===== src/rtl/gpio_sw_pkg.sv =====
// Shared definitions for the GPIO switch reader: register offsets inside
// the 4-word read window, read FSM state encoding and the default base address.
package gpio_sw_pkg;

    localparam logic [1:0]  SW_OFF_LO  = 2'd0;
    localparam logic [1:0]  SW_OFF_HI  = 2'd1;
    localparam logic [1:0]  CHG_OFF_LO = 2'd2;
    localparam logic [1:0]  CHG_OFF_HI = 2'd3;

    localparam logic [15:0] DEFAULT_BASE_ADDR = 16'hFF00;

    typedef enum logic {
        RD_IDLE = 1'b0,
        RD_RESP = 1'b1
    } rd_state_e;

endpackage


===== src/rtl/sw_debounce_bit.sv =====
// One switch channel: 2-flop synchroniser, 2-deep sample history taken on
// each prescaler tick, debounced level and a sticky change flag.
// A debounce commit and a clear on the same edge leave the flag set.
module sw_debounce_bit (
    input  logic clock,
    input  logic reset,
    input  logic sw_raw_i,
    input  logic tick_i,
    input  logic clr_i,
    output logic stable_o,
    output logic chg_o
);

    logic       s1_q;
    logic       s2_q;
    logic [1:0] hist_q;
    logic [1:0] hist_d;
    logic       stable_q;
    logic       stable_d;
    logic       chg_q;
    logic       chg_d;
    logic       commit;

    // Next-state: shift history on tick, commit after three agreeing samples.
    always_comb begin
        commit   = 1'b0;
        hist_d   = hist_q;
        stable_d = stable_q;
        chg_d    = chg_q;
        if (tick_i) begin
            hist_d = {hist_q[0], s2_q};
            commit = (hist_q[1] == s2_q) && (hist_q[0] == s2_q) && (s2_q != stable_q);
        end
        if (commit) begin
            stable_d = s2_q;
        end
        if (commit) begin
            chg_d = 1'b1;
        end else if (clr_i) begin
            chg_d = 1'b0;
        end
    end

    // Synchroniser and debounce state registers.
    always_ff @(posedge clock) begin
        if (reset) begin
            s1_q     <= 1'b0;
            s2_q     <= 1'b0;
            hist_q   <= 2'b00;
            stable_q <= 1'b0;
            chg_q    <= 1'b0;
        end else begin
            s1_q     <= sw_raw_i;
            s2_q     <= s1_q;
            hist_q   <= hist_d;
            stable_q <= stable_d;
            chg_q    <= chg_d;
        end
    end

    assign stable_o = stable_q;
    assign chg_o    = chg_q;

endmodule


===== src/rtl/gpio_switch_reader.sv =====
// GPIO switch reader: debounces 32 board switches and exposes the stable
// levels and clear-on-read change flags on a single-cycle read bus.
// Optional interrupt output enabled by defining GPIO_SW_READER_IRQ_EN.
module gpio_switch_reader
    import gpio_sw_pkg::*;
#(
    parameter int          NUM_SW          = 32,
    parameter int          DEBOUNCE_CYCLES = 500000,
    parameter int          CNT_W           = 20,
    parameter logic [15:0] BASE_ADDR       = DEFAULT_BASE_ADDR
) (
    input  logic              clock,
    input  logic              reset,
    input  logic [NUM_SW-1:0] sw_raw,
    input  logic              rd_req,
    input  logic [15:0]       rd_addr,
    output logic [15:0]       rd_data,
    output logic              rd_valid,
    output logic [NUM_SW-1:0] sw_stable
`ifdef GPIO_SW_READER_IRQ_EN
    ,
    output logic              irq
`endif
);

    localparam logic [CNT_W-1:0] CNT_LAST = CNT_W'(DEBOUNCE_CYCLES - 1);

    logic [CNT_W-1:0]  cnt_q;
    logic [CNT_W-1:0]  cnt_d;
    logic              tick;
    logic [NUM_SW-1:0] stable_vec;
    logic [NUM_SW-1:0] chg_vec;
    logic [NUM_SW-1:0] clr_vec;
    logic [15:0]       addr_off;
    logic [1:0]        sel;
    logic              in_win;
    logic              clr_lo;
    logic              clr_hi;
    logic [15:0]       word;
    rd_state_e         state_q;
    rd_state_e         state_d;
    logic [15:0]       rd_data_q;
    logic [15:0]       rd_data_d;

    // Prescaler: one tick every DEBOUNCE_CYCLES clocks.
    always_comb begin
        tick  = (cnt_q == CNT_LAST);
        cnt_d = tick ? '0 : cnt_q + 1'b1;
    end

    // Prescaler register.
    always_ff @(posedge clock) begin
        if (reset) begin
            cnt_q <= '0;
        end else begin
            cnt_q <= cnt_d;
        end
    end

    // Low half of the flags is cleared by offset 2, high half by offset 3.
    assign clr_vec = {{(NUM_SW/2){clr_hi}}, {(NUM_SW/2){clr_lo}}};

    generate
        for (genvar gi = 0; gi < NUM_SW; gi++) begin : g_sw
            sw_debounce_bit u_bit (
                .clock    (clock),
                .reset    (reset),
                .sw_raw_i (sw_raw[gi]),
                .tick_i   (tick),
                .clr_i    (clr_vec[gi]),
                .stable_o (stable_vec[gi]),
                .chg_o    (chg_vec[gi])
            );
        end
    endgenerate

    // Address decode and register-window read mux.
    always_comb begin
        addr_off = rd_addr - BASE_ADDR;
        sel      = addr_off[1:0];
        in_win   = rd_req && (addr_off[15:2] == 14'd0);
        clr_lo   = in_win && (sel == CHG_OFF_LO);
        clr_hi   = in_win && (sel == CHG_OFF_HI);
        case (sel)
            SW_OFF_LO:  word = stable_vec[15:0];
            SW_OFF_HI:  word = stable_vec[31:16];
            CHG_OFF_LO: word = chg_vec[15:0];
            default:    word = chg_vec[31:16];
        endcase
    end

    // Read FSM next-state: every in-window request yields one response cycle.
    always_comb begin
        state_d   = state_q;
        rd_data_d = 16'h0000;
        case (state_q)
            RD_IDLE: begin
                if (in_win) begin
                    state_d   = RD_RESP;
                    rd_data_d = word;
                end
            end
            RD_RESP: begin
                if (in_win) begin
                    state_d   = RD_RESP;
                    rd_data_d = word;
                end else begin
                    state_d = RD_IDLE;
                end
            end
            default: state_d = RD_IDLE;
        endcase
    end

    // Read FSM state and response data registers.
    always_ff @(posedge clock) begin
        if (reset) begin
            state_q   <= RD_IDLE;
            rd_data_q <= 16'h0000;
        end else begin
            state_q   <= state_d;
            rd_data_q <= rd_data_d;
        end
    end

    assign rd_valid  = (state_q == RD_RESP);
    assign rd_data   = rd_data_q;
    assign sw_stable = stable_vec;

`ifdef GPIO_SW_READER_IRQ_EN
    logic irq_q;

    // Interrupt follows any pending change flag, one cycle later.
    always_ff @(posedge clock) begin
        if (reset) begin
            irq_q <= 1'b0;
        end else begin
            irq_q <= |chg_vec;
        end
    end

    assign irq = irq_q;
`endif

endmodule


===== config.mk =====
export PLATFORM = ihp-sg13g2
export DESIGN_NAME = gpio_switch_reader
export DESIGN_NICKNAME = d
export VERILOG_FILES = /design/src/rtl/gpio_sw_pkg.sv /design/src/rtl/sw_debounce_bit.sv /design/src/rtl/gpio_switch_reader.sv
export SDC_FILE = /design/constraint.sdc
export NUM_CORES = 1
export LEC_CHECK = 0
export BUFFER_PORTS_ARGS = -buffer_cell sg13g2_buf_2
export CAP_MARGIN = 20
export CORE_MARGIN = 35
export CORE_UTILIZATION = 55
export CTS_BUF_LIST = sg13g2_buf_16
export DETAILED_ROUTE_END_ITERATION = 8
export PLACE_DENSITY = 0.87
export SYNTH_ARGS = -nofsm -noshare
export SYNTH_HDL_FRONTEND = slang
export SYNTH_SLANG_ARGS = --single-unit

===== constraint.sdc =====
create_clock -name clock -period 3.6 [get_ports clock]
set_input_delay 0.54 -clock clock [delete_from_list [all_inputs] [get_ports clock]]
set_output_delay 0.54 -clock clock [all_outputs]
set_load 0.01 [all_outputs]

===== ihp-sg13g2_excerpts/config.mk =====
# From ihp-sg13g2/config.mk (excerpt)
# The design's config.mk overrides what is set with ?=.
export DONT_USE_CELLS += \
sg13g2_lgcp_1 \
sg13g2_sighold \
sg13g2_slgcp_1 \
sg13g2_dfrbp_2
export IO_PLACER_V ?= Metal2
export IO_PLACER_H ?= Metal3
export CORE_MARGIN ?= 17.5
export PLACE_DENSITY ?= 0.65
export MIN_ROUTING_LAYER    ?= Metal2
export MAX_ROUTING_LAYER    ?= Metal5

===== ihp-sg13g2_excerpts/tech.lef =====
# From ihp-sg13g2/lef/sg13g2_tech.lef (excerpt)
LAYER Metal1
  TYPE ROUTING ;
  DIRECTION HORIZONTAL ;
  PITCH 0.42 ;
  WIDTH 0.16 ;
END Metal1
LAYER Metal2
  TYPE ROUTING ;
  DIRECTION VERTICAL ;
  PITCH 0.48 ;
  WIDTH 0.20 ;
END Metal2
LAYER Metal3
  TYPE ROUTING ;
  DIRECTION HORIZONTAL ;
  PITCH 0.42 ;
  WIDTH 0.20 ;
END Metal3
LAYER Metal4
  TYPE ROUTING ;
  DIRECTION VERTICAL ;
  PITCH 0.48 ;
  WIDTH 0.20 ;
END Metal4
LAYER Metal5
  TYPE ROUTING ;
  DIRECTION HORIZONTAL ;
  PITCH 0.42 ;
  WIDTH 0.20 ;
END Metal5
# From ihp-sg13g2/lef/sg13g2_stdcell.lef (excerpt)
SITE CoreSite
  CLASS CORE ;
  SIZE 0.48 BY 3.78 ;
END CoreSite

===== ihp-sg13g2_excerpts/setRC.tcl =====
# From ihp-sg13g2/setRC.tcl (excerpt)
# Resistance in kohm and capacitance in pF, per um of wire. Final timing uses extracted values instead.
set_layer_rc -layer Metal2 -resistance 2.53519E-03 -capacitance 1.69121E-04
set_layer_rc -layer Metal3 -resistance 1.54329E-03 -capacitance 1.82832E-04
set_layer_rc -layer Metal4 -resistance 6.31424E-04 -capacitance 1.66454E-04
set_layer_rc -layer Metal5 -resistance 6.84051E-04 -capacitance 8.57431E-05
set_wire_rc -signal -resistance 2.07259E-03 -capacitance 1.73072E-04
set_wire_rc -clock -resistance 2.48603E-03 -capacitance 1.44812E-04

===== ihp-sg13g2_excerpts/cells.lib =====
/* An excerpt, not the whole library; the values are those that the flow read. Cells: for some kinds
   of gate, the type with the most total area after synthesis. It also covers part of the worst
   setup path after layout. Delay tables are given for some arcs of that path. Other cells,
   attributes and tables are omitted. */
/* ihp-sg13g2/lib/sg13g2_stdcell_typ_1p20V_25C.lib */
library (sg13g2_stdcell_typ_1p20V_25C) {
  delay_model : table_lookup;
  capacitive_load_unit (1,pf);
  leakage_power_unit : "1pW";
  time_unit : "1ns";
  voltage_unit : "1V";
  nom_temperature : 25;
  nom_voltage : 1.2;
  operating_conditions (sg13g2_stdcell_typ_1p20V_25C) {
    process : 1;
    temperature : 25;
    voltage : 1.2;
  }
  lu_table_template (TIMING_DELAY_7x7ds1) {
    variable_1 : input_net_transition;
    variable_2 : total_output_net_capacitance;
  }
  cell (sg13g2_a21oi_1) {
    area : 9.072;
    cell_leakage_power : 114.477;
    pin (Y) {
      direction : "output";
      function : "!((A1*A2)+B1)";
    }
    pin (A1) {
      direction : "input";
      capacitance : 0.00301392;
    }
    pin (A2) {
      direction : "input";
      capacitance : 0.00304949;
    }
    pin (B1) {
      direction : "input";
      capacitance : 0.00287829;
    }
  }
  cell (sg13g2_dfrbpq_1) {
    area : 48.9888;
    cell_leakage_power : 510.516;
    pin (Q) {
      direction : "output";
      function : "IQ";
    }
    pin (CLK) {
      direction : "input";
      capacitance : 0.00276968;
    }
    pin (D) {
      direction : "input";
      capacitance : 0.00141962;
    }
    pin (RESET_B) {
      direction : "input";
      capacitance : 0.00508666;
    }
    ff (IQ,IQN) {
      clear : "RESET_B'";
      clocked_on : "CLK";
      next_state : "D";
    }
  }
  cell (sg13g2_nand2_1) {
    area : 7.2576;
    cell_leakage_power : 81.2456;
    pin (Y) {
      direction : "output";
      function : "!(A*B)";
    }
    pin (A) {
      direction : "input";
      capacitance : 0.00288593;
    }
    pin (B) {
      direction : "input";
      capacitance : 0.00297812;
    }
  }
  cell (sg13g2_nand4_1) {
    area : 10.8864;
    pin (Y) {
      direction : "output";
      function : "!(A*B*C*D)";
      timing () {
        related_pin : "D";
        timing_sense : negative_unate;
        timing_type : combinational;
        cell_fall (TIMING_DELAY_7x7ds1) {
          index_1 ("0.0186, 0.0966, 0.174, 0.3294, 0.6408, 1.263, 2.5074");
          index_2 ("0.001, 0.0234, 0.039, 0.0648, 0.108, 0.18, 0.3");
          values ( \
            "0.0829563, 0.26089, 0.383439, 0.585524, 0.924268, 1.4886, 2.429", \
            "0.108794, 0.289985, 0.412895, 0.615797, 0.954387, 1.51909, 2.45905", \
            "0.1265, 0.313436, 0.436884, 0.639755, 0.978807, 1.54337, 2.48389", \
            "0.15249, 0.354015, 0.480567, 0.684932, 1.02435, 1.58912, 2.53059", \
            "0.187634, 0.422377, 0.557601, 0.77073, 1.11463, 1.68012, 2.62139", \
            "0.228723, 0.531543, 0.685669, 0.918641, 1.28188, 1.86062, 2.80524", \
            "0.284925, 0.693449, 0.885356, 1.15815, 1.56272, 2.18255, 3.1595" \
          );
        }
      }
    }
    pin (A) {
      direction : "input";
      capacitance : 0.00287103;
    }
    pin (B) {
      direction : "input";
      capacitance : 0.00301034;
    }
    pin (C) {
      direction : "input";
      capacitance : 0.00302907;
    }
    pin (D) {
      direction : "input";
      capacitance : 0.00299934;
    }
  }
  cell (sg13g2_nor2b_1) {
    area : 9.072;
    cell_leakage_power : 130.258;
    pin (Y) {
      direction : "output";
      function : "!(A+!B_N)";
    }
    pin (A) {
      direction : "input";
      capacitance : 0.00292348;
    }
    pin (B_N) {
      direction : "input";
      capacitance : 0.00226593;
    }
  }
  cell (sg13g2_nor2b_2) {
    area : 12.7008;
    pin (Y) {
      direction : "output";
      function : "!(A+!B_N)";
      timing () {
        related_pin : "B_N";
        timing_sense : positive_unate;
        timing_type : combinational;
        cell_fall (TIMING_DELAY_7x7ds1) {
          index_1 ("0.0186, 0.0966, 0.174, 0.3294, 0.6408, 1.263, 2.5074");
          index_2 ("0.001, 0.0468, 0.078, 0.1296, 0.216, 0.36, 0.6");
          values ( \
            "0.0700496, 0.129777, 0.165906, 0.225027, 0.323606, 0.48757, 0.760409", \
            "0.10684, 0.167617, 0.203814, 0.262942, 0.361491, 0.525297, 0.798196", \
            "0.131482, 0.193655, 0.229943, 0.288948, 0.387458, 0.551188, 0.823979", \
            "0.167015, 0.232196, 0.268586, 0.327501, 0.425947, 0.58955, 0.86224", \
            "0.215332, 0.287361, 0.323522, 0.382323, 0.480558, 0.643812, 0.916196", \
            "0.274089, 0.357559, 0.395418, 0.454866, 0.552959, 0.715062, 0.986886", \
            "0.34411, 0.448151, 0.490401, 0.55192, 0.649445, 0.813403, 1.08365" \
          );
        }
      }
    }
    pin (A) {
      direction : "input";
      capacitance : 0.00567165;
    }
    pin (B_N) {
      direction : "input";
      capacitance : 0.00268047;
    }
  }
}

# Use of the excerpt's cells after synthesis
[synth_cells_by_type] cell_type="dfrbpq_1" count=229 area_um2=11218.4
[synth_cells_by_type] cell_type="nor2b_1" count=147 area_um2=1333.6
[synth_cells_by_type] cell_type="a21oi_1" count=96 area_um2=870.9
[synth_cells_by_type] cell_type="nand2_1" count=87 area_um2=631.4
[synth_cells_by_type] cell_type="nor2b_2" count=30 area_um2=381.0
[synth_cells_by_type] cell_type="nand4_1" count=12 area_um2=130.6
[synth_cells_by_type] cell_type="types not in the excerpt (25)" count=424 area_um2=5153.5
[synth_cells_by_type] cell_type="total" count=1025 area_um2=19719.5

# Slew, load and delay along the final worst setup path
# Extracted parasitics: loads include the wires, and delays are computed at the effective capacitance, not at the whole load.
[layout_path_start] path_type="reg-to-reg" launch_clock_arrival_ns=0.2521
[layout_arcs] cell_type="dfrbpq_1" arc="CLK->Q" edges="rise->rise" wire_delay_in_ns=0.0000 input_transition_ns=0.0226 load_pF=0.0259 arc_delay_ns=0.2302 t_out_ns=0.4824
[layout_arcs] cell_type="and4_1" arc="C->X" edges="rise->rise" wire_delay_in_ns=0.0002 input_transition_ns=0.1108 load_pF=0.0312 arc_delay_ns=0.2741 t_out_ns=0.7567
[layout_arcs] cell_type="nand4_1" arc="D->Y" edges="rise->fall" wire_delay_in_ns=0.0004 input_transition_ns=0.1431 load_pF=0.0135 arc_delay_ns=0.2220 t_out_ns=0.9792
[layout_arcs] cell_type="buf_1" arc="A->X" edges="fall->fall" wire_delay_in_ns=0.0002 input_transition_ns=0.1876 load_pF=0.0593 arc_delay_ns=0.2458 t_out_ns=1.2251
[layout_arcs] cell_type="buf_1" arc="A->X" edges="fall->fall" wire_delay_in_ns=0.0014 input_transition_ns=0.1882 load_pF=0.0798 arc_delay_ns=0.2909 t_out_ns=1.5174
[layout_arcs] cell_type="buf_1" arc="A->X" edges="fall->fall" wire_delay_in_ns=0.0012 input_transition_ns=0.2499 load_pF=0.0550 arc_delay_ns=0.2486 t_out_ns=1.7672
[layout_arcs] cell_type="nor3_2" arc="B->Y" edges="fall->rise" wire_delay_in_ns=0.0006 input_transition_ns=0.1754 load_pF=0.0123 arc_delay_ns=0.1586 t_out_ns=1.9265
[layout_arcs] cell_type="mux2_1" arc="S->X" edges="rise->fall" wire_delay_in_ns=0.0001 input_transition_ns=0.1229 load_pF=0.0047 arc_delay_ns=0.1901 t_out_ns=2.1166
[layout_arcs] cell_type="nor2b_2" arc="B_N->Y" edges="fall->fall" wire_delay_in_ns=0.0000 input_transition_ns=0.0402 load_pF=0.0031 arc_delay_ns=0.0830 t_out_ns=2.1997
[layout_path_end] arrival_time_ns=2.1997 t_required_ns=3.7337 path_slack_ns=1.5339

==> flow_summary.toml <==
[sta]
setup_viol = 0
rsz0062_at_grt = "false"
worst_slew_pin_slew_ps = 457
slew_headroom_pct = 81.8
finClkSkew_ps = 4.85
setup_tns_ps = 0
fmax_mhz = 484
finalCritPeriodShare_pct = 57.4
drv_fanout = 0
hold_violations = 0
slew_viol_final = 0
min_period_ps = 2070

[cells_and_area]
postLayoutCoreUtil_pct = 67.5
fillers = 1572
syn_to_final_growth_pct = 19.9
antenna_cells = 0
final_net_count = 1423
drive_gt1_share_pct = 18.6
multi_input_area_um2 = 7420
regArea_um2 = 11200

[synthesis]
yosys_warnings = 1
yosys.cell_types.count = 31
synthCells = 1025
ys_seq_area_share_pct = 56.9
ys_ff_latch = 229
synthesis.area_um2 = 19700
avgSynthCellArea_um2 = 19.2

[power_and_ir_drop]
peakVddDrop_uv = 8640
power_density_nw_per_um2 = 256
p_comb_share_pct = 2.2
intPower_mw = 5.20
swShare_pct = 14.2
power_frac_clock_pct = 40.1
p_leak_nw = 864
p_seq_share_pct = 57.7
p_sw_mw = 0.859

[floorplanning]
fp-row-count = 49
ios = 100
start_util_pct = 56.3
die_h_um = 259
coreArea_um2 = 35000
dieArea_um2 = 67300
die_w_um = 259
tap_cells = 0

[detailed_routing]
viasPerCell = 5.43
via_count = 7455
firstDrtPassIters = 5
wl_per_cell_um = 25.9
drt_wl_total_mm = 35.6
drtIter0Drc = 413
ant_nets = 0
drc = 0

[clocking]
hold_buffers = 0
root_buffer = "buf_16"
cts_tree = "built"
cts_buffer_depth = 3
cts_buffers = 38
clock_latency_ps = 250
cts.htree.levels = 3
post-cts-setup-buffer-count = 0
cts_sinks = 229
clk_pin_slew_ps = 20
ctsResizeCount = 0

[global_routing]
overflow = 0
grt_pass1_wl_mm = 54.9
grt_antenna_before_repair = 0
grt_max_degree = 9
grt.total_usage_pct = 6.87
grt_pass1_vias = 7683

[hold_path]
hold_path.class = "reg -> reg"

[worst_setup_path]
start_kind = "flop"
arrival_ps = 2200
endpoint_kind = "flop"
crit_type = "reg -> reg"
worst-path-max-fanout = 8
cp.required_ps = 3730

[status]
status = "finished clean"

[placement]
place.port_buffers = 99
dp_hpwl_mm = 26.9
gp_congestion = 0.523

[run]
drv_cap = 0
## state kept, by name, summed over array words and instances, names as in the netlist
name	count
g_sw.u_bit.s1_q	32
cnt_q	20
rd_data	16
g_sw.u_bit.hist_q	64
g_sw.u_bit.chg_o	32
rd_valid	1
g_sw.u_bit.s2_q	32
g_sw.u_bit.stable_o	32
## cell type report
class / instances / area share (%)
flip-flops and latches: 229 / 47.5
multi-input cells: 696 / 31.4
clock buffers: 41 / 7.87
tie cells: 229 / 7.03
repair buffers: 174 / 6.10
inverters: 4 / 0.0921
clock inverters: 1 / 0.0461
## cell usage after synthesis (all sizes together)
| cell type | count | area, um2 |
|---|---|---|
| a21oi | 96 | 871 |
| a22oi | 32 | 347 |
| and2 | 33 | 299 |
| and3 | 1 | 12.7 |
| and4 | 2 | 29.0 |
| buf | 95 | 1050 |
| dfrbpq | 229 | 11200 |
| inv | 4 | 21.8 |
| mux2 | 32 | 581 |
| mux4 | 16 | 610 |
| nand2 | 136 | 1160 |
| nand2b | 2 | 18.1 |
| nand3 | 7 | 63.5 |
| nand3b | 1 | 12.7 |
| nand4 | 12 | 131 |
| nor2 | 89 | 650 |
| nor2b | 177 | 1710 |
| nor3 | 33 | 539 |
| nor4 | 5 | 76.2 |
| or2 | 3 | 27.2 |
| tiehi | 1 | 7.26 |
| xnor2 | 4 | 58.1 |
| xor2 | 15 | 218 |
## cells by family (layout without fill, tap and decap cells)
group	count (synthesis)	after routing	share of synthesized area, %
flip-flops	229	229	56.9
AND/OR/NAND/NOR	501	501	24.0
AO/OA/AOI/OAI	128	128	6.18
buffers and inverters	99	220	5.44
XOR/XNOR	19	19	1.40
multiplexers	48	48	6.04
other	1	229	0.0368
## stage by stage
| stage | setup slack, ps | area [um2] | cells | total power, mW | hold slack, ps |
|---|---|---|---|---|---|
| 3_3_place_gp | 1660 | 21800 | 1332 | 3.65 | 248 |
| 6_report | 1530 | 23600 | 1374 | 6.06 | 254 |
| 2_1_floorplan | 2140 | 21400 | 1253 | 3.61 | 246 |
| 3_5_place_dp | 1570 | 21800 | 1332 | 3.65 | 248 |
| 4_1_cts | 1560 | 23600 | 1374 | 6.07 | 254 |
| 5_1_grt | 1440 | 23600 | 1374 | 6.19 | 258 |
## path summary, 6_finish.rpt
kind / startpoint / endpoint / slack [ps] / cells after the start
max: cnt_q[0]$_SDFF_PP0_ / g_sw[15].u_bit.stable_o$_SDFFE_PP0P_ / 1530 / 8
min: g_sw[19].u_bit.s1_q$_SDFF_PP0_ / g_sw[19].u_bit.s2_q$_SDFF_PP0_ / 250 / 1
max reg2reg: cnt_q[0]$_SDFF_PP0_ / g_sw[15].u_bit.stable_o$_SDFFE_PP0P_ / 1530 / 8
min reg2reg: g_sw[19].u_bit.s1_q$_SDFF_PP0_ / g_sw[19].u_bit.s2_q$_SDFF_PP0_ / 250 / 1
## metal layers
metal	wire, um	GRT usage (%)
Metal2	19800	17.9
Metal3	14900	10.3
Metal4	959	0
Metal5	0	0
## worst max-delay path, stage by stage (launching register included)
cell	delay [ps]
dfrbpq_1	230
and4_1	270
nand4_1	220
buf_1	250
buf_1	290
buf_1	250
nor3_2	160
mux2_1	190
nor2b_2	80
## power groups by stage
stage	sequential, mW	combinational (mW)	clock, mW
after CTS	3.50	0.130	2.44
after global placement	3.52	0.127	0
after floorplan	3.52	0.0944	0
after detailed placement	3.53	0.129	0
final	3.50	0.134	2.43
after global routing	3.50	0.149	2.54
## layout by cell type (no fill, tap or decap)
cell      count
a21oi_1      96
nor2b_2      30
buf_16       41
nor2b_1     147
inv_1         4
nand3b_1      1
mux2_1       32
inv_4         1
nand2b_1      2
nor3_2       33
buf_1        75
nor4_2        2
xor2_1       15
a22oi_1      32
nand2_2      49
nand3_1       7
nor2_2        1
and4_1        2
nand4_1      12
buf_2        99
or2_1         3
xnor2_1       4
nor2_1       88
and2_1       33
and3_1        1
nor4_1        3
dfrbpq_1    229
tiehi       229
mux4_1       16
nand2_1      87
No activity file was read; power rests on OpenSTA's default activity.
